This run uses the ASAP7 PDK with modified .lib files. The gates' delay, capacitance and power values were changed, so the results differ from those of the original ASAP7. The other PDK files (.lef, .gds, wire RC) are unchanged.

`src/rtl/movavg_pkg.sv`:
```
// Shared types and defaults for the moving-average crossing detector.
package movavg_pkg;

    typedef enum logic [1:0] {
        ST_LOW,
        ST_ARM_HI,
        ST_HIGH,
        ST_ARM_LO
    } state_e;

    localparam int unsigned VAL_W    = 8;
    localparam int unsigned DEF_TS_W = 16;

    localparam logic signed [VAL_W-1:0] DEF_HI_THRESH = 8'sd32;
    localparam logic signed [VAL_W-1:0] DEF_LO_THRESH = -8'sd32;

    // Event record layout, MSB first: {dir, ts, value}
    function automatic int unsigned evt_width(input int unsigned ts_w);
        return 1 + ts_w + VAL_W;
    endfunction

endpackage

```
`src/rtl/movavg_event_fifo.sv`:
```
// Small register-based event FIFO; pointers carry one extra wrap bit for full/empty.
module movavg_event_fifo #(
    parameter int unsigned WIDTH = 8,
    parameter int unsigned DEPTH = 4
) (
    input  logic             clk,
    input  logic             rst_n,
    input  logic             push_i,
    input  logic             pop_i,
    input  logic [WIDTH-1:0] din_i,
    output logic [WIDTH-1:0] dout_o,
    output logic             full_o,
    output logic             empty_o
);

    localparam int unsigned AW = $clog2(DEPTH);
    localparam int unsigned PW = AW + 1;

    logic [PW-1:0]    wr_ptr_q, wr_ptr_d;
    logic [PW-1:0]    rd_ptr_q, rd_ptr_d;
    logic [WIDTH-1:0] mem_q [DEPTH];
    logic             do_push;
    logic             do_pop;

    // A full FIFO still accepts a push when the head leaves in the same cycle
    always_comb begin
        empty_o  = (wr_ptr_q == rd_ptr_q);
        full_o   = (wr_ptr_q[AW] != rd_ptr_q[AW]) &&
                   (wr_ptr_q[AW-1:0] == rd_ptr_q[AW-1:0]);
        do_pop   = pop_i & ~empty_o;
        do_push  = push_i & (~full_o | do_pop);
        wr_ptr_d = wr_ptr_q + PW'(do_push);
        rd_ptr_d = rd_ptr_q + PW'(do_pop);
        dout_o   = mem_q[rd_ptr_q[AW-1:0]];
    end

    always_ff @(posedge clk or negedge rst_n) begin
        if (!rst_n) begin
            wr_ptr_q <= '0;
            rd_ptr_q <= '0;
            for (int i = 0; i < int'(DEPTH); i++) begin
                mem_q[i] <= '0;
            end
        end else begin
            wr_ptr_q <= wr_ptr_d;
            rd_ptr_q <= rd_ptr_d;
            if (do_push) begin
                mem_q[wr_ptr_q[AW-1:0]] <= din_i;
            end
        end
    end

endmodule

```
`src/rtl/movavg_crossing_detector.sv`:
```
// Hysteresis comparator with hold filter; timestamps confirmed crossings into an event FIFO.
module movavg_crossing_detector
    import movavg_pkg::*;
#(
    parameter logic signed [7:0] HI_THRESH   = DEF_HI_THRESH,
    parameter logic signed [7:0] LO_THRESH   = DEF_LO_THRESH,
    parameter int unsigned       HOLD_CYCLES = 4,
    parameter int unsigned       FIFO_DEPTH  = 4,
    parameter int unsigned       TS_WIDTH    = DEF_TS_W
) (
    input  logic                      system1000,
    input  logic                      system1000_rstn,
    input  logic signed [VAL_W-1:0]   avg_i,
    output logic                      evt_valid_o,
    input  logic                      evt_ready_i,
    output logic                      evt_dir_o,
    output logic [TS_WIDTH-1:0]       evt_ts_o,
    output logic signed [VAL_W-1:0]   evt_value_o,
    output logic                      level_o,
    output logic                      overflow_o
);

    localparam int unsigned CNT_W = $clog2(HOLD_CYCLES + 1);
    localparam int unsigned EVT_W = evt_width(TS_WIDTH);
    localparam logic [CNT_W-1:0] HOLD_N = CNT_W'(HOLD_CYCLES);

    if (LO_THRESH >= HI_THRESH) begin : g_bad_thresh
        $error("LO_THRESH must be below HI_THRESH");
    end
    if (HOLD_CYCLES < 1 || HOLD_CYCLES > 255) begin : g_bad_hold
        $error("HOLD_CYCLES must be in 1..255");
    end
    if (FIFO_DEPTH < 2 || (FIFO_DEPTH & (FIFO_DEPTH - 1)) != 0) begin : g_bad_depth
        $error("FIFO_DEPTH must be a power of two >= 2");
    end

    state_e              state_q, state_d;
    logic [CNT_W-1:0]    cnt_q, cnt_d;
    logic [CNT_W-1:0]    cnt_inc;
    logic [TS_WIDTH-1:0] ts_q, ts_d;
    logic                level_q, level_d;
    logic                ovf_q, ovf_d;
    logic                qual_hi, qual_lo;
    logic                push, push_dir;
    logic                fifo_push, fifo_pop, fifo_full, fifo_empty;
    logic [EVT_W-1:0]    push_data, head_data;

    // Next-state, hold counter and event generation
    always_comb begin
        state_d  = state_q;
        cnt_d    = cnt_q;
        push     = 1'b0;
        push_dir = 1'b0;
        qual_hi  = (avg_i >= HI_THRESH);
        qual_lo  = (avg_i <= LO_THRESH);
        cnt_inc  = cnt_q + CNT_W'(1);

        case (state_q)
            ST_LOW: begin
                if (qual_hi) begin
                    if (HOLD_N == CNT_W'(1)) begin
                        state_d  = ST_HIGH;
                        cnt_d    = '0;
                        push     = 1'b1;
                        push_dir = 1'b1;
                    end else begin
                        state_d = ST_ARM_HI;
                        cnt_d   = CNT_W'(1);
                    end
                end
            end
            ST_ARM_HI: begin
                if (!qual_hi) begin
                    state_d = ST_LOW;
                    cnt_d   = '0;
                end else if (cnt_inc == HOLD_N) begin
                    state_d  = ST_HIGH;
                    cnt_d    = '0;
                    push     = 1'b1;
                    push_dir = 1'b1;
                end else begin
                    cnt_d = cnt_inc;
                end
            end
            ST_HIGH: begin
                if (qual_lo) begin
                    if (HOLD_N == CNT_W'(1)) begin
                        state_d = ST_LOW;
                        cnt_d   = '0;
                        push    = 1'b1;
                    end else begin
                        state_d = ST_ARM_LO;
                        cnt_d   = CNT_W'(1);
                    end
                end
            end
            ST_ARM_LO: begin
                if (!qual_lo) begin
                    state_d = ST_HIGH;
                    cnt_d   = '0;
                end else if (cnt_inc == HOLD_N) begin
                    state_d = ST_LOW;
                    cnt_d   = '0;
                    push    = 1'b1;
                end else begin
                    cnt_d = cnt_inc;
                end
            end
            default: begin
                state_d = ST_LOW;
                cnt_d   = '0;
            end
        endcase

        level_d   = (state_d == ST_HIGH) || (state_d == ST_ARM_LO);
        ts_d      = ts_q + TS_WIDTH'(1);
        push_data = {push_dir, ts_q, avg_i};
        fifo_pop  = ~fifo_empty & evt_ready_i;
        fifo_push = push & (~fifo_full | fifo_pop);
        ovf_d     = ovf_q | (push & fifo_full & ~fifo_pop);
    end

    always_ff @(posedge system1000 or negedge system1000_rstn) begin
        if (!system1000_rstn) begin
            state_q <= ST_LOW;
            cnt_q   <= '0;
            ts_q    <= '0;
            level_q <= 1'b0;
            ovf_q   <= 1'b0;
        end else begin
            state_q <= state_d;
            cnt_q   <= cnt_d;
            ts_q    <= ts_d;
            level_q <= level_d;
            ovf_q   <= ovf_d;
        end
    end

    movavg_event_fifo #(
        .WIDTH (EVT_W),
        .DEPTH (FIFO_DEPTH)
    ) u_fifo (
        .clk     (system1000),
        .rst_n   (system1000_rstn),
        .push_i  (fifo_push),
        .pop_i   (fifo_pop),
        .din_i   (push_data),
        .dout_o  (head_data),
        .full_o  (fifo_full),
        .empty_o (fifo_empty)
    );

    // Event outputs come straight from the registered FIFO head
    always_comb begin
        evt_valid_o                          = ~fifo_empty;
        {evt_dir_o, evt_ts_o, evt_value_o}   = head_data;
        level_o                              = level_q;
        overflow_o                           = ovf_q;
    end

endmodule

```
`config.mk`:
```
export PLATFORM = asap7
export DESIGN_NAME = movavg_crossing_detector
export DESIGN_NICKNAME = d
export VERILOG_FILES = /design/src/rtl/movavg_pkg.sv /design/src/rtl/movavg_event_fifo.sv /design/src/rtl/movavg_crossing_detector.sv
export SDC_FILE = /design/constraint.sdc
export NUM_CORES = 1
export LEC_CHECK = 0
export ABC_AREA = 1
export BUFFER_PORTS_ARGS = -buffer_cell BUFx4_ASAP7_75t_R
export CAP_MARGIN = 10
export CORE_ASPECT_RATIO = 0.9
export CORE_MARGIN = 2
export CORE_UTILIZATION = 55
export CORNER = WC
export CTS_CLUSTER_DIAMETER = 15
export CTS_CLUSTER_SIZE = 8
export DETAILED_ROUTE_END_ITERATION = 8
export PLACE_DENSITY = 0.75
export SKIP_CTS_REPAIR_TIMING = 1
export SLEW_MARGIN = 0
export SYNTH_ARGS = -nofsm -noshare
export SYNTH_HDL_FRONTEND = slang
export SYNTH_SLANG_ARGS = --single-unit
export WC_NLDM_LIB_FILES = /design/modified/asap7sc7p5t_AO_RVT_SS_nldm_211120.lib /design/modified/asap7sc7p5t_INVBUF_RVT_SS_nldm_220122.lib /design/modified/asap7sc7p5t_OA_RVT_SS_nldm_211120.lib /design/modified/asap7sc7p5t_SIMPLE_RVT_SS_nldm_211120.lib /design/modified/asap7sc7p5t_SEQ_RVT_SS_nldm_220123.lib
```
`constraint.sdc`:
```
# times in ps, capacitances in fF
create_clock -name system1000 -period 610 [get_ports system1000]
set_input_delay 30.5 -clock system1000 [delete_from_list [all_inputs] [get_ports system1000]]
set_output_delay 30.5 -clock system1000 [all_outputs]
set_load 10 [all_outputs]
```
`asap7_excerpts/config.mk`:
```
# Some lines of asap7/config.mk
# A value set with ?= is a default, which the design's own settings replace.
export DONT_USE_CELLS          = *x1p*_ASAP7* *xp*_ASAP7*
export DONT_USE_CELLS          += SDF* ICG*
export IO_PLACER_H             ?= M4
export IO_PLACER_V             ?= M5
export PLACE_DENSITY ?= 0.60
export MIN_ROUTING_LAYER       ?= M2
export MIN_CLK_ROUTING_LAYER   ?= M4
export MAX_ROUTING_LAYER       ?= M7
```
`asap7_excerpts/tech.lef`:
```
# Some lines of asap7/lef/asap7_tech_1x_201209.lef
LAYER M2
  TYPE ROUTING ;
  DIRECTION HORIZONTAL ;
  WIDTH 0.018 ;
  PITCH 0.045 0.036 ;
END M2
LAYER M3
  TYPE ROUTING ;
  DIRECTION VERTICAL ;
  PITCH 0.036 ;
  WIDTH 0.018 ;
END M3
LAYER M4
  TYPE ROUTING ;
  DIRECTION HORIZONTAL ;
  PITCH 0.048 ;
  WIDTH 0.024 ;
END M4
LAYER M5
  TYPE ROUTING ;
  DIRECTION VERTICAL ;
  PITCH 0.048 ;
  WIDTH 0.024 ;
END M5
LAYER M6
  TYPE ROUTING ;
  DIRECTION HORIZONTAL ;
  PITCH 0.064 ;
  WIDTH 0.032 ;
END M6
LAYER M7
  TYPE ROUTING ;
  DIRECTION VERTICAL ;
  PITCH 0.064 ;
  WIDTH 0.032 ;
  TYPE ROUTING ;
  DIRECTION VERTICAL ;
END M7
# Some lines of asap7/lef/asap7sc7p5t_28_R_1x_220121a.lef
SITE asap7sc7p5t
  CLASS CORE ;
  SIZE 0.054 BY 0.270 ;
END asap7sc7p5t
```
`asap7_excerpts/setRC.tcl`:
```
# Some lines of asap7/setRC.tcl
# kohm/um and fF/um, for estimates until the routed wires are extracted.
set_layer_rc -layer M2 -resistance 4.62311E-02 -capacitance 1.84542E-01
set_layer_rc -layer M3 -resistance 3.63251E-02 -capacitance 1.53955E-01
set_layer_rc -layer M4 -resistance 2.03083E-02 -capacitance 1.89434E-01
set_layer_rc -layer M5 -resistance 1.93005E-02 -capacitance 1.71593E-01
set_layer_rc -layer M6 -resistance 1.18619E-02 -capacitance 1.76146E-01
set_layer_rc -layer M7 -resistance 1.25311E-02 -capacitance 1.47030E-01
set_wire_rc -signal -resistance 3.23151E-02 -capacitance 1.73323E-01
set_wire_rc -clock -resistance 5.13971E-02 -capacitance 1.44549E-01
```
`asap7_excerpts/modified/cells.lib`:
```
/* modified .lib (not the original values) */
/* Excerpt of the modified library that the flow read. It holds, for a selection of cell families,
   the type with the most total area after synthesis (run 1). It also covers part of the worst setup
   path after layout (run 1). Some of that path's arcs have their delay table, with only the index
   points near the path's slews and loads. The other tables are samples, cut to their first index
   points. Units and nominal conditions, the same in each file, are given once. Other cells,
   attributes and tables are omitted. */
/* /design/modified/asap7sc7p5t_AO_RVT_SS_nldm_211120.lib (modified) */
library (asap7sc7p5t_AO_RVT_SS_nldm_211120) {
  delay_model : table_lookup;
  capacitive_load_unit (1,ff);
  leakage_power_unit : "1pW";
  time_unit : "1ps";
  voltage_unit : "1V";
  nom_voltage : 0.63;
  lu_table_template (delay_template_7x7_x1) {
    variable_1 : input_net_transition;
    variable_2 : total_output_net_capacitance;
  }
  cell (AOI21x1_ASAP7_75t_R) {
    area : 0.11664;
    leakage_power () {
      value : 759.683;
    }
    pin (Y) {
      direction : output;
      function : "(!A1 * !B) + (!A2 * !B)";
      timing () {
        related_pin : "A1";
        timing_sense : negative_unate;
        timing_type : combinational;
        cell_rise (delay_template_7x7_x1) {
          index_1 ("5, 10");
          index_2 ("0.36, 0.72");
          values ( \
            "10.1174, 12.1823", \
            "11.1161, 13.196" \
          );
        }
      }
    }
    pin (A1) {
      direction : input;
      capacitance : 0.988272;
      rise_capacitance : 0.979978;
      fall_capacitance : 0.988272;
    }
    pin (A2) {
      direction : input;
      capacitance : 0.849938;
      rise_capacitance : 0.849938;
      fall_capacitance : 0.847779;
    }
    pin (B) {
      direction : input;
      capacitance : 1.0237;
      rise_capacitance : 1.0237;
      fall_capacitance : 1.02167;
    }
  }
}
/* /design/modified/asap7sc7p5t_INVBUF_RVT_SS_nldm_220122.lib (modified) */
library (asap7sc7p5t_INVBUF_RVT_SS_nldm_211120) {
  lu_table_template (delay_template_7x7_x1) {
    variable_1 : input_net_transition;
    variable_2 : total_output_net_capacitance;
  }
  cell (BUFx2_ASAP7_75t_R) {
    area : 0.0729;
    leakage_power () {
      value : 1188.12;
    }
    pin (Y) {
      direction : output;
      function : "A";
    }
    pin (A) {
      direction : input;
      capacitance : 0.49637;
      rise_capacitance : 0.49637;
      fall_capacitance : 0.496248;
    }
  }
  cell (BUFx4_ASAP7_75t_R) {
    area : 0.10206;
    pin (Y) {
      direction : output;
      function : "A";
      timing () {
        related_pin : "A";
        timing_sense : positive_unate;
        timing_type : combinational;
        cell_rise (delay_template_7x7_x1) {
          index_1 ("5, 10, 20");
          index_2 ("2.88, 5.76, 11.52");
          values ( \
            "36.1938, 42.6307, 53.7677", \
            "38.0625, 44.5341, 55.6641", \
            "41.9882, 48.4447, 59.5614" \
          );
        }
      }
    }
    pin (A) {
      direction : input;
      capacitance : 0.501157;
      rise_capacitance : 0.501157;
      fall_capacitance : 0.500422;
    }
  }
  cell (INVx1_ASAP7_75t_R) {
    area : 0.04374;
    leakage_power () {
      value : 374.794;
    }
    pin (Y) {
      direction : output;
      function : "!A";
      timing () {
        related_pin : "A";
        timing_sense : negative_unate;
        timing_type : combinational;
        cell_rise (delay_template_7x7_x1) {
          index_1 ("5, 10, 20");
          index_2 ("0.72, 1.44, 2.88");
          values ( \
            "11.9232, 17.548, 28.6544", \
            "14.0466, 19.7101, 30.8293", \
            "18.252, 24.0346, 35.1787" \
          );
        }
      }
    }
    pin (A) {
      direction : input;
      capacitance : 0.584554;
      rise_capacitance : 0.584554;
      fall_capacitance : 0.583893;
    }
  }
}
/* /design/modified/asap7sc7p5t_OA_RVT_SS_nldm_211120.lib (modified) */
library (asap7sc7p5t_OA_RVT_SS_nldm_211120) {
  lu_table_template (delay_template_7x7_x1) {
    variable_1 : input_net_transition;
    variable_2 : total_output_net_capacitance;
  }
  power_lut_template (power_template_7x7_x1) {
    variable_1 : input_transition_time;
    variable_2 : total_output_net_capacitance;
  }
  cell (OA21x2_ASAP7_75t_R) {
    area : 0.10206;
    leakage_power () {
      value : 1098.1;
    }
    pin (Y) {
      direction : output;
      function : "(A1 * B) + (A2 * B)";
      timing () {
        related_pin : "A2";
        timing_sense : positive_unate;
        timing_type : combinational;
        cell_fall (delay_template_7x7_x1) {
          index_1 ("40, 80");
          index_2 ("1.44, 2.88");
          values ( \
            "54.8101, 61.0317", \
            "67.0588, 73.5142" \
          );
        }
      }
      internal_power () {
        related_pin : "B";
        when : "(!A1 * A2)";
        rise_power (power_template_7x7_x1) {
          index_1 ("5, 10");
          index_2 ("1.44, 2.88, 5.76");
          values ( \
            "0.181703, 0.189685, 0.197122", \
            "0.179161, 0.186862, 0.194427" \
          );
        }
      }
    }
    pin (A1) {
      direction : input;
      capacitance : 0.533525;
      rise_capacitance : 0.528664;
      fall_capacitance : 0.533525;
    }
    pin (A2) {
      direction : input;
      capacitance : 0.564641;
      rise_capacitance : 0.564641;
      fall_capacitance : 0.563831;
    }
    pin (B) {
      direction : input;
      capacitance : 0.552872;
      rise_capacitance : 0.552872;
      fall_capacitance : 0.546569;
    }
  }
}
/* /design/modified/asap7sc7p5t_SIMPLE_RVT_SS_nldm_211120.lib (modified) */
library (asap7sc7p5t_SIMPLE_RVT_SS_nldm_211120) {
  lu_table_template (delay_template_7x7_x1) {
    variable_1 : input_net_transition;
    variable_2 : total_output_net_capacitance;
  }
  power_lut_template (power_template_7x7_x1) {
    variable_1 : input_transition_time;
    variable_2 : total_output_net_capacitance;
  }
  cell (AND3x1_ASAP7_75t_R) {
    area : 0.08748;
    leakage_power () {
      value : 799.134;
    }
    pin (Y) {
      direction : output;
      function : "(A * B * C)";
      timing () {
        related_pin : "A";
        timing_sense : positive_unate;
        timing_type : combinational;
        cell_rise (delay_template_7x7_x1) {
          index_1 ("5, 10, 20");
          index_2 ("0.72, 1.44");
          values ( \
            "28.1558, 33.2778", \
            "29.2186, 34.3104", \
            "31.6548, 36.7615" \
          );
        }
      }
    }
    pin (A) {
      direction : input;
      capacitance : 0.691322;
      rise_capacitance : 0.689278;
      fall_capacitance : 0.691322;
    }
    pin (B) {
      direction : input;
      capacitance : 0.644028;
      rise_capacitance : 0.644028;
      fall_capacitance : 0.6325;
    }
    pin (C) {
      direction : input;
      capacitance : 0.643032;
      rise_capacitance : 0.643032;
      fall_capacitance : 0.629277;
    }
  }
  cell (NAND2x1_ASAP7_75t_R) {
    area : 0.08748;
    leakage_power () {
      value : 509.95;
    }
    pin (Y) {
      direction : output;
      function : "(!A) + (!B)";
      timing () {
        related_pin : "A";
        timing_sense : negative_unate;
        timing_type : combinational;
        cell_rise (delay_template_7x7_x1) {
          index_1 ("5, 10");
          index_2 ("0.72, 1.44, 2.88");
          values ( \
            "12.077, 15.9064, 23.4039", \
            "13.4035, 17.2658, 24.7945" \
          );
        }
      }
    }
    pin (A) {
      direction : input;
      capacitance : 1.12838;
      rise_capacitance : 1.12838;
      fall_capacitance : 1.08875;
    }
    pin (B) {
      direction : input;
      capacitance : 1.12782;
      rise_capacitance : 1.12771;
      fall_capacitance : 1.12782;
    }
  }
  cell (NOR2x1_ASAP7_75t_R) {
    area : 0.08748;
    pin (Y) {
      direction : output;
      function : "(!A * !B)";
      timing () {
        related_pin : "B";
        timing_sense : negative_unate;
        timing_type : combinational;
        cell_rise (delay_template_7x7_x1) {
          index_1 ("20, 40");
          index_2 ("0.72, 1.44");
          values ( \
            "12.5505, 16.1478", \
            "15.5748, 20.415" \
          );
        }
      }
    }
    pin (A) {
      direction : input;
      capacitance : 1.29748;
      rise_capacitance : 1.26007;
      fall_capacitance : 1.29748;
    }
    pin (B) {
      direction : input;
      capacitance : 1.3188;
      rise_capacitance : 1.3188;
      fall_capacitance : 1.31642;
    }
  }
  cell (NOR3x1_ASAP7_75t_R) {
    area : 0.16038;
    leakage_power () {
      value : 1419.65;
    }
    pin (Y) {
      direction : output;
      function : "(!A * !B * !C)";
      internal_power () {
        related_pin : "C";
        rise_power (power_template_7x7_x1) {
          index_1 ("5, 10");
          index_2 ("0.72, 1.44, 2.88");
          values ( \
            "0.563891, 0.564057, 0.564598", \
            "0.562406, 0.563682, 0.564798" \
          );
        }
      }
    }
    pin (A) {
      direction : input;
      capacitance : 1.70658;
      rise_capacitance : 1.70658;
      fall_capacitance : 1.70009;
    }
    pin (B) {
      direction : input;
      capacitance : 1.65427;
      rise_capacitance : 1.60468;
      fall_capacitance : 1.65427;
    }
    pin (C) {
      direction : input;
      capacitance : 1.59201;
      rise_capacitance : 1.5327;
      fall_capacitance : 1.59201;
    }
  }
  cell (OR3x1_ASAP7_75t_R) {
    area : 0.08748;
    leakage_power () {
      value : 660.957;
    }
    pin (Y) {
      direction : output;
      function : "(A) + (B) + (C)";
      timing () {
        related_pin : "A";
        timing_sense : positive_unate;
        timing_type : combinational;
        cell_rise (delay_template_7x7_x1) {
          index_1 ("5, 10, 20");
          index_2 ("0.72, 1.44");
          values ( \
            "20.9834, 26.2992", \
            "22.8856, 28.2276", \
            "26.6793, 31.9929" \
          );
        }
      }
    }
    pin (A) {
      direction : input;
      capacitance : 0.669998;
      rise_capacitance : 0.669998;
      fall_capacitance : 0.669096;
    }
    pin (B) {
      direction : input;
      capacitance : 0.623302;
      rise_capacitance : 0.615257;
      fall_capacitance : 0.623302;
    }
    pin (C) {
      direction : input;
      capacitance : 0.623937;
      rise_capacitance : 0.613038;
      fall_capacitance : 0.623937;
    }
  }
  cell (TIEHIx1_ASAP7_75t_R) {
    area : 0.04374;
    leakage_power () {
      value : 0.54169;
    }
    pin (H) {
      direction : output;
      function : "1";
    }
  }
  cell (XOR2x2_ASAP7_75t_R) {
    area : 0.16038;
    leakage_power () {
      value : 2073.66;
    }
    pin (Y) {
      direction : output;
      function : "(A * !B) + (!A * B)";
      timing () {
        related_pin : "A";
        timing_sense : positive_unate;
        timing_type : combinational;
        when : "!B";
        cell_rise (delay_template_7x7_x1) {
          index_1 ("5, 10");
          index_2 ("1.44, 2.88, 5.76");
          values ( \
            "30.1288, 35.6977, 45.2928", \
            "31.4573, 37.0143, 46.6026" \
          );
        }
      }
    }
    pin (A) {
      direction : input;
      capacitance : 1.0506;
      rise_capacitance : 0.971549;
      fall_capacitance : 1.0506;
    }
    pin (B) {
      direction : input;
      capacitance : 1.11743;
      rise_capacitance : 1.11743;
      fall_capacitance : 1.10751;
    }
  }
}
/* /design/modified/asap7sc7p5t_SEQ_RVT_SS_nldm_220123.lib (modified) */
library (asap7sc7p5t_SEQ_RVT_SS_nldm_220123) {
  lu_table_template (delay_template_7x7) {
    variable_1 : input_net_transition;
    variable_2 : total_output_net_capacitance;
  }
  power_lut_template (passive_power_template_7x1) {
    variable_1 : input_transition_time;
  }
  cell (DFFASRHQNx1_ASAP7_75t_R) {
    area : 0.37908;
    leakage_power () {
      value : 2162.37;
    }
    pin (QN) {
      direction : output;
      function : "IQN";
      timing () {
        related_pin : "CLK";
        timing_sense : non_unate;
        timing_type : rising_edge;
        cell_fall (delay_template_7x7) {
          index_1 ("10, 20, 40, 80");
          index_2 ("2.88, 5.76, 11.52");
          values ( \
            "144.877, 173.012, 217.814", \
            "149.923, 178.07, 222.844", \
            "159.395, 187.523, 232.345", \
            "174.538, 202.694, 247.523" \
          );
        }
      }
    }
    pin (CLK) {
      direction : input;
      capacitance : 0.607575;
      rise_capacitance : 0.607575;
      fall_capacitance : 0.606754;
      internal_power () {
        when : "(!D * !RESETN * !SETN * !QN)";
        rise_power (passive_power_template_7x1) {
          index_1 ("5, 10, 20");
          values ( \
            "0.312034, 0.309723, 0.306063" \
          );
        }
      }
    }
    pin (D) {
      direction : input;
      capacitance : 0.738935;
      rise_capacitance : 0.738935;
      fall_capacitance : 0.73037;
    }
    pin (RESETN) {
      direction : input;
      capacitance : 0.985635;
      rise_capacitance : 0.985635;
      fall_capacitance : 0.981492;
    }
    pin (SETN) {
      direction : input;
      capacitance : 1.43697;
      rise_capacitance : 1.43697;
      fall_capacitance : 1.43626;
    }
    ff (IQN,IQNN) {
      clear : "!SETN";
      clocked_on : "CLK";
      next_state : "!D";
      preset : "!RESETN";
    }
  }
}
```
Results with the modified .lib:
Word-level counts from Yosys, hierarchy flattened
Index checks and enable logic that the tools add are counted.

Flip-flop bits (word level): 129. Input port bits: 11. Output and inout bits: 28. Logic and storage cells: 74.

$add $sub $neg: 4. Magnitude comparators: 5. Equality and inequality tests: 11. Mux-type cells: 24. Bitwise logic cells: 14. Reductions and logical operators: 5.

Operators with widths (count): 100-bit bitwise mux (1); 25-bit two-way mux (3); 25-bit binary-select mux with 2-bit select (1); 25-bit demux with 2-bit select (1); 16-bit by 1-bit adder with 16-bit output, second input constant (1); 3-bit two-way mux (5); 2-bit two-way mux (6); 3-bit one-hot mux with 4 select lines (1); 2-bit == test, second input constant (4); 8-bit by 7-bit >= comparator with 1-bit output, second input constant (1); 8-bit by 6-bit less-or-equal comparator with 1-bit output, second input constant (1); 2-bit one-hot mux with 4 select lines (1); 3-bit by 1-bit adder with 3-bit output (2); 1-bit bitwise AND (6); 3-bit >= comparator, second input constant (2); 2-bit inverter with 3-bit output (2); 1-bit two-way mux (4); 2-bit != test, second input constant (2); 3-bit by 1-bit adder with 3-bit output, second input constant (1); 3-bit == test (1); 3-bit == test, second input constant (1); 3-bit by 1-bit < comparator with 1-bit output, second input constant (1); 1-bit inverter (3); 1-bit OR (3); other kinds (8) (9).

Longest topological paths before layout
Gate-level depths: netlist (run 1).

Word-level depth: 8. Mapped depth: 11. Gate-level depth less buffers: 9.

Cells and area by module
From an unflattened synthesis (run 1), not the netlist that was laid out.

Cells, all modules: 775. Area, all modules: 125.884 um^2.

By module, submodules not included: movavg_event_fifo (instances 1, cells an instance 646, area an instance 106.551 um^2, sequential area each 40.182 um^2); movavg_crossing_detector (instances 1, cells an instance 129, area an instance 19.333 um^2, sequential area each 8.340 um^2).

Worst setup path after synthesis (run 1)
Ideal clock, no wire load.

Path kind: reg2reg. From: register state_q[0]. To: register u_fifo.mem_q[10] in the netlist's numbering. Library setup time: 49.4 ps. Arrival time: 496.0 ps. Data required time: 560.6 ps. Slack: 64.6 ps. Stages on the path, launching flop included: 9. Path buffers: 2. Clock period less this slack: 545.4 ps. Path through: DFFASRHQNx1 INVx1 NAND2x1 AOI21x1 AND3x2 BUFx12f BUFx12f NAND2x1 NAND2x1.

Word-level cells in the longest chain between the ends: 4. Elaborated cells on any way between the ends: 5. Those cells by class: eq/ne (2); mux (1); bitwise (2).

RTL lines: start, declared (line movavg_crossing_detector.sv:37) `state_e state_q, state_d;`; start signal, assigned (line movavg_crossing_detector.sv:131) `state_q <= state_d;`; 2-bit == test or 2-bit by 1-bit == test with 1-bit output (tied branches) (line movavg_crossing_detector.sv:58) `case (state_q)`; 1-bit one-hot mux with 2 select lines (*) (line movavg_crossing_detector.sv:58); 1-bit bitwise AND (*) (line movavg_crossing_detector.sv:119) `fifo_push = push & (~fifo_full | fifo_pop);`; 1-bit bitwise AND (*) (line movavg_event_fifo.sv:31) `do_push = push_i & (~full_o | do_pop);`; end signal, assigned by index (line movavg_event_fifo.sv:48) `mem_q[wr_ptr_q[AW-1:0]] <= din_i;`; end, declared (line movavg_event_fifo.sv:21) `logic [WIDTH-1:0] mem_q [DEPTH];`.

Mark *: on every way between the ends. The rest lies on a longest branch, timed or not. A chain may end at the register's enable or synchronous reset.

Final worst setup path (run 1)
From: register u_fifo.rd_ptr_q[0]. To: output port evt_ts_o[4].

Word-level cells in the longest chain between the ends: 4.

RTL lines: start, declared (line movavg_event_fifo.sv:20) `logic [PW-1:0] rd_ptr_q, rd_ptr_d;`; start signal, assigned (line movavg_event_fifo.sv:46) `rd_ptr_q <= rd_ptr_d;`; 2-bit inverter with 3-bit output (implied by the code) (line movavg_event_fifo.sv:34) `dout_o = mem_q[rd_ptr_q[AW-1:0]];`; 25-bit binary-select mux with 2-bit select (line movavg_event_fifo.sv:34); 25-bit two-way mux (implied by the code) (2 in series) (line movavg_event_fifo.sv:34); end, declared (line movavg_crossing_detector.sv:17) `output logic [TS_WIDTH-1:0] evt_ts_o,`.

Every way passes these cells. The select of a mux whose other input is x is not followed.

Cells and area after synthesis (run 1), for the excerpt's cell types
Cells by type: DFFASRHQNx1 (count 128, area 48.522 um^2); NOR3x1 (count 76, area 12.189 um^2); OA21x2 (count 103, area 10.512 um^2); NOR2x1 (count 116, area 10.148 um^2); AOI21x1 (count 79, area 9.215 um^2); NAND2x1 (count 61, area 5.336 um^2); INVx1 (count 104, area 4.549 um^2); XOR2x2 (count 18, area 2.887 um^2); BUFx2 (count 38, area 2.770 um^2); AND3x1 (count 4, area 0.350 um^2); OR3x1 (count 3, area 0.262 um^2); TIEHIx1 (count 1, area 0.044 um^2); other types (20) (count 80, area 9.244 um^2); total (count 811, area 116.028 um^2).

Worst setup path after layout (run 1), arc by arc
Loads are pin plus wire capacitance. Wire resistance can move a delay away from a plain table lookup.

Path kind: reg2out. Launch clock arrival: 134.3 ps.

Arc by arc: DFFASRHQNx1 (timing arc CLK->QN, edges rise->fall, wire delay to the input 0.0 ps, input slew 26.7 ps, fanout 3, output load 4.52 fF, arc delay 169.0 ps); BUFx10 (timing arc A->Y, edges fall->fall, wire delay to the input 0.2 ps, input slew 107.9 ps, fanout 39, output load 31.49 fF, arc delay 82.5 ps); OA21x2 (timing arc A2->Y, edges fall->fall, wire delay to the input 16.0 ps, input slew 73.6 ps, fanout 1, output load 0.59 fF, arc delay 61.3 ps); OA21x2 (timing arc B->Y, edges fall->fall, wire delay to the input 0.0 ps, input slew 18.3 ps, fanout 1, output load 2.02 fF, arc delay 37.0 ps); NOR2x1 (timing arc B->Y, edges fall->rise, wire delay to the input 0.4 ps, input slew 25.7 ps, fanout 1, output load 0.55 fF, arc delay 12.5 ps); BUFx4 (timing arc A->Y, edges rise->rise, wire delay to the input 0.0 ps, input slew 14.5 ps, fanout 1, output load 10.18 fF, arc delay 54.3 ps).

Arrival time: 568.8 ps. Data required time: 579.5 ps. Slack: 10.7 ps.

Results with the modified .lib:
==> out/metrics.yaml, run 1 <==
dp.cells: 1044
n_antenna_cell: 0
drt_iter0_drc: 164
io_pins: 39
worst_slew_pin_slew_ps: 245.5
p_per_area_mw_per_mm2: 8171
nNetsFinal: 1006
grt_pass1_vias: 6821
cts_buffers: 17
finalHoldViolations: 0
setup.worst_path.class: "flip-flop to output port"
syn-cell-area_um2: 116.0
ir_drop_uv: 4024
cts_tree: "built"
status: "completed"
wl_m2_um: 850
cts.sinks: 128
drc_errors: 0
slew_violations: 0
ys_ff_latch: 128
port_buffers: 38
min_path_type: "primary input to async pin"
critPathRequiredTime_ps: 580
pwr-share-seq: 0.265
drive_above_1_share: 0.2679
dr_wl_m4_um: 219
overflow: 0
areaGrowthSynthToFinish_pct: 15.02
finalCriticalPeriod_ps: 599.3
finalCritPeriodShare: 0.9825
cp-end-kind: "output port"
start_util: 0.5644
ant_nets: 0
cts.clk_slew.worst_paths_ps: 28
yosysSeqAreaShare: 0.4182
fmax_ghz: 1.669
clk_path_buf_depth: 2
die_area_um2: 343.3
dp_slack_ps: 36.57
hpwl_mm: 1.405
ys_warn_count: 1
async_flop_share: 1.000
num_rows: 50
die_w_um: 19.31
wl_m3_mm: 1.121
p_switching_uw: 465.3
setup_tns_ps: 0
pwr-share-comb: 0.544
p_leak_uw: 0.8146
cap_viol_max_count: 0
grt_use_total: 0.07958
critPathLaunchType: "flip-flop"
die_y_um: 17.78
insertion_delay_ps: 135
core-area_um2: 205.6
setup_viol: 0
avgSynthCellArea_um2: 0.1431
synthFlopType: "DFFASRHQNx1"
swShare: 0.4267
grt_max_degree: 56
syn_inst: 811
vias: 7521
final_cells: 1108
dr.pass1.iters: 3
fillers: 1066
htree_levels: 4
synth_cell_types: 32
grt_pass1_wl_mm: 3.564
routedWlPerCell_um: 2.011
fin_hold_ws_ps: 0.7657
max_slew_margin: 0.2328
mostFrequentLayoutCells: "DFFASRHQNx1, TIEHIx1, NOR2x1, OA21x2, INVx1"
pwr-share-clk: 0.190
cts_root_buffer: "BUFx4"
finalWirelength_mm: 2.228
worstPathArrival_ps: 569
gp_congestion: 0.5527
total_power_uw: 1090
cellInternalPower_uw: 624.3
skew_ps: 8.679
via_per_inst: 6.788
cp_max_fo: 39
fin_ws_ps: 10.66
## path summary, 6_finish.rpt
path,startpoint,endpoint,slack (ps),cells after the start
setup / recovery,u_fifo.rd_ptr_q[0],evt_ts_o[4],11,5
hold / removal,system1000_rstn,u_fifo.mem_q[15],0.8,5
setup reg to reg,u_fifo.rd_ptr_q[0],u_fifo.mem_q[92],15,9
hold reg to reg,cnt_q[2],cnt_q[2],107,1
max in group asynchronous,system1000_rstn,u_fifo.mem_q[33],515,5
min in group system1000,evt_ready_i,u_fifo.rd_ptr_q[0],5,5
## registers in the layout, indices dropped and copies added (netlist names)
| register | flops |
|---|---|
| cnt_q | 3 |
| ts_q | 16 |
| u_fifo.wr_ptr_q | 3 |
| overflow_o | 1 |
| u_fifo.mem_q | 100 |
| state_q | 1 |
| level_o | 1 |
| u_fifo.rd_ptr_q | 3 |
## area by class of cell
class	count	area [µm²]	area share
clock buffers	17	3.368	0.02524
clock inverters	15	1.196	0.008959
repair buffers	102	10.21	0.07648
tie cells	128	5.599	0.04195
inverters	106	4.841	0.03627
repair inverters	1	0.05832	0.0004370
flip-flops and latches	128	48.52	0.3636
well taps	100	2.916	0.02185
multi-input cells	511	56.75	0.4252
## cell usage after synthesis (2+ instances only)
master,instances,area share
AOI21x1,79,0.079
AOI22x1,2,0.0025
BUFx2,38,0.024
BUFx4f,4,0.0040
NAND3x1,5,0.0069
BUFx3,13,0.0098
DFFASRHQNx1,128,0.42
OR3x1,3,0.0023
NAND2x1,61,0.046
NOR2x2,2,0.0025
AO21x1,32,0.024
NOR3x1,76,0.11
OA21x2,103,0.091
BUFx6f,5,0.0063
NOR2x1,116,0.087
AND3x1,4,0.0030
BUFx12f,3,0.0068
INVx1,104,0.039
XOR2x2,18,0.025
BUFx5,2,0.0020
NAND3x2,2,0.0050
## power by group through the flow
stage | registers, µW | logic, µW | clock network (µW)
after floorplan | 289 | 490 | 0
after global placement | 294 | 580 | 0
after detailed placement | 295 | 582 | 0
after CTS | 289 | 583 | 209
after global routing | 291 | 616 | 216
final | 289 | 594 | 207
## critical path, stage by stage (launching register included)
cell and delay [ps]:
DFFASRHQNx1 169, BUFx10 83, OA21x2 61, OA21x2 37, NOR2x1 13, BUFx4 54
## cell families (layout without fill, tap and decap cells)
kind of cell / count (synthesis) / in the layout / share of synthesized area
and+or+nand+nor: 274 / 274 / 0.2628
AOI/OAI and AO/OA: 218 / 218 / 0.1989
buffers and inverters: 171 / 241 / 0.09349
DFF: 128 / 128 / 0.4182
xor gates and xnor gates: 19 / 19 / 0.02626
other: 1 / 128 / 0.0003770
## stage by stage
stage          instance area (µm²)    util
6_report                     133.5  0.6491
5_1_grt                      133.5  0.6491
4_1_cts                      130.6  0.6351
3_5_place_dp                 126.0  0.6129
3_3_place_gp                 126.0  0.6129
2_1_floorplan                121.6       -
## per-layer routing
layer,part of all wire,vias up,global-route usage
M7,0,-,0
M2,0.38,4208,0.1938
M5,0.016,0,0.01536
M6,0,0,0
M3,0.50,445,0.1600
M1,-,2824,-
M4,0.098,44,0.01846
(Power assumes the default switching activity.)
==> run 2: changes to the inputs <==
--- a/config.mk
+++ b/config.mk
@@ -9,13 +9,13 @@
 export BUFFER_PORTS_ARGS = -buffer_cell BUFx4_ASAP7_75t_R
 export CAP_MARGIN = 10
 export CORE_ASPECT_RATIO = 0.9
-export CORE_MARGIN = 2
+export CORE_MARGIN = 1
 export CORE_UTILIZATION = 55
 export CORNER = WC
 export CTS_CLUSTER_DIAMETER = 15
 export CTS_CLUSTER_SIZE = 8
 export DETAILED_ROUTE_END_ITERATION = 8
-export PLACE_DENSITY = 0.75
+export PLACE_DENSITY = 0.77
 export SKIP_CTS_REPAIR_TIMING = 1
 export SLEW_MARGIN = 0
 export SYNTH_ARGS = -nofsm -noshare
==> constraint.sdc (replaced) <==
# times in ps, capacitances in fF
create_clock -name system1000 -period 510 [get_ports system1000]
set_input_delay 25.5 -clock system1000 [delete_from_list [all_inputs] [get_ports system1000]]
set_output_delay 25.5 -clock system1000 [all_outputs]
set_load 10 [all_outputs]
Results with the modified .lib:
==> out/metrics.yaml, run 2 (synthesis results as in run 1) <==
core-area_um2: 206.3  # +0.35%
critical_path.max_stage_delay_ps: 122  # -47 ps
critical_path.top_delay_family: "buffers and inverters"
setup_viol: 101  # +101
min_path_type: "primary input to flip-flop"
via_per_inst: 6.777  # -0.15%
multiInputGateArea_um2: 57.26  # +0.90%
clk_path_buf_depth: 2  # unchanged
mostFrequentLayoutCells: "DFFASRHQNx1, TIEHIx1, NOR2x1, OA21x2, INVx1"
dp_slack_ps: 15.01  # -21.56 ps
cts_root_buffer: "BUFx4"
p_leak_uw: 1.022  # +25%
hold_start: "avg_i[3]"
cts.clk_slew.worst_paths_ps: 27  # about the same
die_y_um: 15.78  # -11%
cts_tree: "built"
gp_congestion: 0.5487  # -0.72%
num_rows: 50  # unchanged
fmax_ghz: 1.727
register_area_um2: 48.52  # unchanged
finalCritPeriodShare: 1.135
grt_pass1_vias: 6905  # +1.2%
areaGrowthSynthToFinish_pct: 23.96
timing.rr.end: "u_fifo.mem_q[78]"
start_util: 0.5624  # -0.001994
routedWlPerCell_um: 2.057  # +2.3%
io_pins: 39  # unchanged
rsz0062_at_grt: "yes"
hpwl_mm: 1.436  # +2.2%
dr_wl_m4_um: 299  # +37%
fillers: 978  # -8.3%
final_cells: 1159  # +4.6%
worst_slew_pin_slew_ps: 230.8  # -14.71 ps
ff2ff_setup_slack_ps: -32  # -48 ps
wl_m3_mm: 1.198  # +6.9%
crit_chain: "BUFx3 > BUFx12 > INVx4 > BUFx12f > OA21x2 > NOR2x1 > BUFx6f"
worstPathArrival_ps: 553  # -15 ps
drive_above_1_share: 0.3097  # +0.04187
status: "complete, but fails checks"
ir_drop_uv: 5252  # +31%
dp.cells: 1064  # +1.9%
cp_slowest_cell: "DFFASRHQNx1"
grt_max_degree: 52  # -7.1%
cap_viol_max_count: 0  # unchanged
wl_m2_um: 852  # +0.24%
cts_buffers: 17  # unchanged
holdPathStages: 5
nNetsFinal: 1057  # +5.1%
drt_iter0_drc: 102  # -38%
grt_pass1_wl_mm: 3.479  # -2.4%
ant_nets: 0  # unchanged
die_area_um2: 273.1  # -20%
grt_use_total: 0.09986  # +0.02029
htree_levels: 4  # unchanged
holdPathEnd: "u_fifo.mem_q[53]"
path_buf_inv: 5  # +3
overflow: 0  # unchanged
max_slew_margin: 0.2788  # +0.04598
crit-reg2reg-launch: "u_fifo.rd_ptr_q[1]"
finalHoldViolations: 0  # unchanged
setup.worst_path.class: "flip-flop to output port"
port_buffers: 38  # unchanged
die_w_um: 17.31  # -10%
cp-end-kind: "output port"
skew_ps: 11.50  # +2.826 ps
critPathRequiredTime_ps: 485  # -95 ps
p_per_area_mw_per_mm2: 9711  # +19%
finalWirelength_mm: 2.384  # +7.0%
drc_errors: 0  # unchanged
finalCriticalPeriod_ps: 579.0
biggestRegsByFlops: "u_fifo.mem_q (100), ts_q (16)"
r2r_cells: 10  # +1
cp_max_fo: 22  # -44%
fin_ws_ps: -68.98  # -79.65 ps
critPathLaunchType: "flip-flop"
largest-register: "u_fifo.mem_q"
vias: 7855  # +4.4%
violations: "negative setup slack"
slew_violations: 0  # unchanged
dr.pass1.iters: 4  # +1
n_antenna_cell: 0  # unchanged
insertion_delay_ps: 138  # +3 ps
largest_register_ffs: 100  # unchanged
cts.sinks: 128  # unchanged
## run 2: cell count changes in the layout (fill, tap and decap cells not counted), moves of 2 or more
| cell | previous run | this run |
|---|---|---|
| BUFx12f | 0 | 14 |
| BUFx16f | 0 | 2 |
| BUFx2 | 25 | 30 |
| BUFx3 | 23 | 32 |
| BUFx4 | 36 | 13 |
| BUFx6f | 13 | 55 |
| INVx1 | 102 | 99 |
| NOR3x1 | 76 | 74 |
| NOR3x2 | 0 | 2 |
## run 2: metal layers
| metal | part of all wire | global-route usage |
|---|---|---|
| M3 | 0.50 | 0.1995 |
| M6 | 0 | 0 |
| M4 | 0.13 | 0.02803 |
| M5 | 0.014 | 0.02022 |
| M2 | 0.36 | 0.2413 |
| M7 | 0 | 0 |
## run 2: worst reg2reg max path, stage delays in order, from the launching register on
cell,delay (ps)
DFFASRHQNx1,155
BUFx3,54
XOR2x2,51
NOR2x1,22
NAND3x2,36
NAND2x2,29
NOR2x2,43
BUFx6f,45
BUFx12f,28
AOI21x1,19
NOR2x1,19
## run 2: cell type report
| cell class | instances | area share |
|---|---|---|
| multi-input cells | 511 | 0.3981 |
| flip-flops and latches | 128 | 0.3374 |
| repair buffers | 154 | 0.1391 |
| clock buffers | 17 | 0.02342 |
| tie cells | 128 | 0.03893 |
| well taps | 100 | 0.02027 |
| inverters | 106 | 0.03467 |
| clock inverters | 15 | 0.008211 |
## run 2: stage by stage
stage	hold slack (ps)	area [µm²]	setup TNS [ps]	total power, µW	utilization
final	3.075	143.8	-2915	1397	0.6972
after global placement	44.62	128.5	0	1060	0.6228
after floorplan	-13.20	121.6	0	932.9	-
after global routing	0.1222	143.8	-4193	1430	0.6972
after detailed placement	45.77	128.5	0	1062	0.6228
after CTS	-107.0	133.0	-3298	1307	0.6449
## run 2: power breakdown
group,internal (µW),switching (µW)
clock network,130,119
registers,323,22.1
logic,358,444
total,811,585
## run 2: worst max-delay path by stage
stage                             startpoint               end  slack, ps  cells past startpoint
after floorplan                   state_q[0]  u_fifo.mem_q[10]          2                      8
after global placement    u_fifo.rd_ptr_q[1]         evt_dir_o         14                      7
after detailed placement             level_o  u_fifo.mem_q[28]         15                      6
after CTS                 u_fifo.rd_ptr_q[0]    evt_value_o[1]       -141                      6
after global routing      u_fifo.rd_ptr_q[1]         evt_dir_o        -83                      7
final                     u_fifo.rd_ptr_q[0]         evt_dir_o        -69                      7
==> run 3: changes to the inputs <==
--- a/config.mk
+++ b/config.mk
@@ -5,7 +5,6 @@
 export SDC_FILE = /design/constraint.sdc
 export NUM_CORES = 1
 export LEC_CHECK = 0
-export ABC_AREA = 1
 export BUFFER_PORTS_ARGS = -buffer_cell BUFx4_ASAP7_75t_R
 export CAP_MARGIN = 10
 export CORE_ASPECT_RATIO = 0.9
@@ -15,7 +14,7 @@
 export CTS_CLUSTER_DIAMETER = 15
 export CTS_CLUSTER_SIZE = 8
 export DETAILED_ROUTE_END_ITERATION = 8
-export PLACE_DENSITY = 0.77
+export PLACE_DENSITY = 0.78
 export SKIP_CTS_REPAIR_TIMING = 1
 export SLEW_MARGIN = 0
 export SYNTH_ARGS = -nofsm -noshare
Results with the modified .lib:
==> out/metrics.yaml, run 3 <==
gp_congestion: 0.5590  # +1.9%
ant_nets: 0  # unchanged
p_leak_uw: 0.8298  # -19%
port_buffers: 38  # unchanged
worst_slew_pin_slew_ps: 170.4  # -60.36 ps
use_m4: 0.02441  # -0.003628
dr.pass1.iters: 4  # unchanged
die_y_um: 14.56  # -7.8%
syn-cell-area_um2: 96.35  # -17%
insertion_delay_ps: 136  # -2 ps
drc_errors: 0  # unchanged
grt_pass1_wl_mm: 3.127  # -10%
largest-register: "u_fifo.mem_q"
io_pins: 39  # unchanged
fillers: 728  # -26%
via_per_inst: 7.271  # +7.3%
register_area_um2: 48.52  # unchanged
setup_tns_ps: -2879  # +36.06 ps
holdPathEnd: "u_fifo.rd_ptr_q[0]"
areaGrowthSynthToFinish_pct: 29.40
holdPathStages: 5  # unchanged
yosysSeqAreaShare: 0.5036  # +0.08544
skew_ps: 8.289  # -3.215 ps
finalCritPeriodShare: 1.118  # -0.01736
n_antenna_cell: 0  # unchanged
crit_chain: "BUFx10 > BUFx12f > OA211x2 > AO21x1 > BUFx4"
cts.clk_slew.worst_paths_ps: 27  # about the same
top_usage_layer: "M2"
dp_slack_ps: -31.41  # -46.42 ps
total_power_uw: 1280  # -8.3%
fin_ws_ps: -60.13  # +8.852 ps
die_area_um2: 232.2  # -15%
ys_ff_latch: 128  # unchanged
num_rows: 46  # -8.0%
setup.worst_path.class: "flip-flop to output port"
ys_warn_count: 1  # unchanged
drt_iter0_drc: 156  # +53%
finalCriticalPeriod_ps: 570.1  # -8.852 ps
syn_inst: 653  # -19%
largest_register_ffs: 100  # unchanged
cts.sinks: 128  # unchanged
ir_drop_uv: 3530  # -33%
post-synth-top-area-cell: "DFFASRHQNx1"
cp-end-kind: "output port"
mostFrequentLayoutCells: "DFFASRHQNx1, TIEHIx1, AND3x1, AOI21x1, AO21x1"
drive_above_1_share: 0.3071  # -0.002622
hold_start: "evt_ready_i"
m2_usage: 0.2502  # +0.008873
cp_slowest_cell: "DFFASRHQNx1"
grt_max_degree: 54  # +3.8%
ff2ff_setup_slack_ps: -43  # -11 ps
finalWirelength_mm: 2.201  # -7.7%
critical_path.max_stage_delay_ps: 148  # +27 ps
slew_violations: 0  # unchanged
timing.rr.end: "ts_q[15]"
r2r_cells: 5  # -5
async_flop_share: 1.000  # unchanged
core-area_um2: 172.4  # -16%
ys_top_cells_by_count: "DFFASRHQNx1, AND3x1, AOI21x1"
overflow: 0  # unchanged
crit-reg2reg-launch: "ts_q[4]"
rsz0062_at_grt: "yes"
avgSynthCellArea_um2: 0.1475  # +3.1%
grt_pass1_vias: 6205  # -10%
grt_use_m3: 0.2224  # +0.02290
cp_max_fo: 13  # -41%
die_w_um: 15.95  # -7.9%
synthFlopType: "DFFASRHQNx1"
cts_root_buffer: "BUFx4"
vias: 7322  # -6.8%
routedWlPerCell_um: 2.186  # +6.3%
finalHoldViolations: 0  # unchanged
nNetsFinal: 913  # -14%
synth_cell_types: 25  # -22%
max_slew_margin: 0.4674  # +0.1886
grt_use_total: 0.1071  # +0.007284
biggestRegsByFlops: "u_fifo.mem_q (100), ts_q (16)"
hpwl_mm: 1.322  # -8.0%
yosysMostFrequentCell: "DFFASRHQNx1"
htree_levels: 4  # unchanged
cts_buffers: 17  # unchanged
min_path_type: "primary input to flip-flop"
critPathLaunchType: "flip-flop"
p_per_area_mw_per_mm2: 10270  # +5.7%
start_util: 0.5590  # -0.003445
cts_tree: "built"
violations: "negative setup slack"
fmax_ghz: 1.754  # +1.6%
synth_area_leaders: "DFFASRHQNx1, AND3x1, AOI21x1, AO21x1, BUFx2"
setup_viol: 131  # +30%
worstPathArrival_ps: 545  # -9 ps
status: "complete, but fails checks"
clk_path_buf_depth: 2  # unchanged
multiInputGateArea_um2: 41.48  # -28%
critPathRequiredTime_ps: 485  # about the same
cap_viol_max_count: 0  # unchanged
synth_top_area_frac: 0.5036  # +0.08544
run 3: cell count changes in the layout (fill, tap and decap cells not counted), moves of 24 or more:
cell and change:
OA21x2 -102, NOR2x1 -100, AND3x1 +93, NOR3x1 -74, INVx1 -42, AO21x1 +35
NAND2x1 -31, OA211x2 +25, BUFx3 +24
run 3: per-layer routing:
layer | vias to the layer above | wire [µm]
M1 | 2577 | -
M6 | 0 | 0
M5 | 0 | 35
M2 | 4063 | 678
M4 | 59 | 294
M7 | - | 0
M3 | 623 | 1193
run 3: per-stage QoR:
step	std cells	hold slack, ps	util	instance area, µm²
after floorplan	780	-13.20	-	102.5
final	1007	4.478	0.7233	124.7
after global placement	911	45.94	0.6416	110.6
after global routing	1007	-0.7479	0.7233	124.7
after CTS	943	-106.6	0.6689	115.3
after detailed placement	911	46.32	0.6416	110.6
run 3: kinds of logic after synthesis:
group,count (synthesis),synth area share
AND/OR/NAND/NOR,196,0.1808
buffers and inverters,120,0.07355
flip-flops,128,0.5036
XOR/XNOR,20,0.03329
other,1,0.0004540
AO/OA/AOI/OAI,188,0.2082
run 3: area by class of cell:
cell class | instances | area share
repair buffers | 163 | 0.1532
multi-input cells | 406 | 0.3327
tie cells | 128 | 0.04491
inverters | 58 | 0.02070
clock buffers | 17 | 0.02701
clock inverters | 15 | 0.01076
well taps | 92 | 0.02152
flip-flops and latches | 128 | 0.3892
run 3: where the power goes:
| group | internal (µW) | total [µW] | switching [µW] |
|---|---|---|---|
| Sequential | 365 | 393 | 26.9 |
| Combinational | 298 | 642 | 343 |
| Clock | 129 | 246 | 117 |
| Total | 792 | 1280 | 487 |
run 3: worst max-delay path: cells and delay by family, from the launching register on:
family	cells	cell delay (ps)
buf+inv	3	163
flops	1	148
compound gates	2	89
run 3: worst max path at each step:
stage,slack (ps),start,cells after the start,to
2_1_floorplan,-116,ts_q[0],6,ts_q[15]
3_3_place_gp,-29,ts_q[3],5,ts_q[15]
3_5_place_dp,-31,ts_q[3],5,ts_q[15]
4_1_cts,-121,u_fifo.rd_ptr_q[1],6,evt_dir_o
5_1_grt,-78,u_fifo.rd_ptr_q[1],6,evt_value_o[6]
6_report,-60,u_fifo.rd_ptr_q[1],5,evt_ts_o[2]
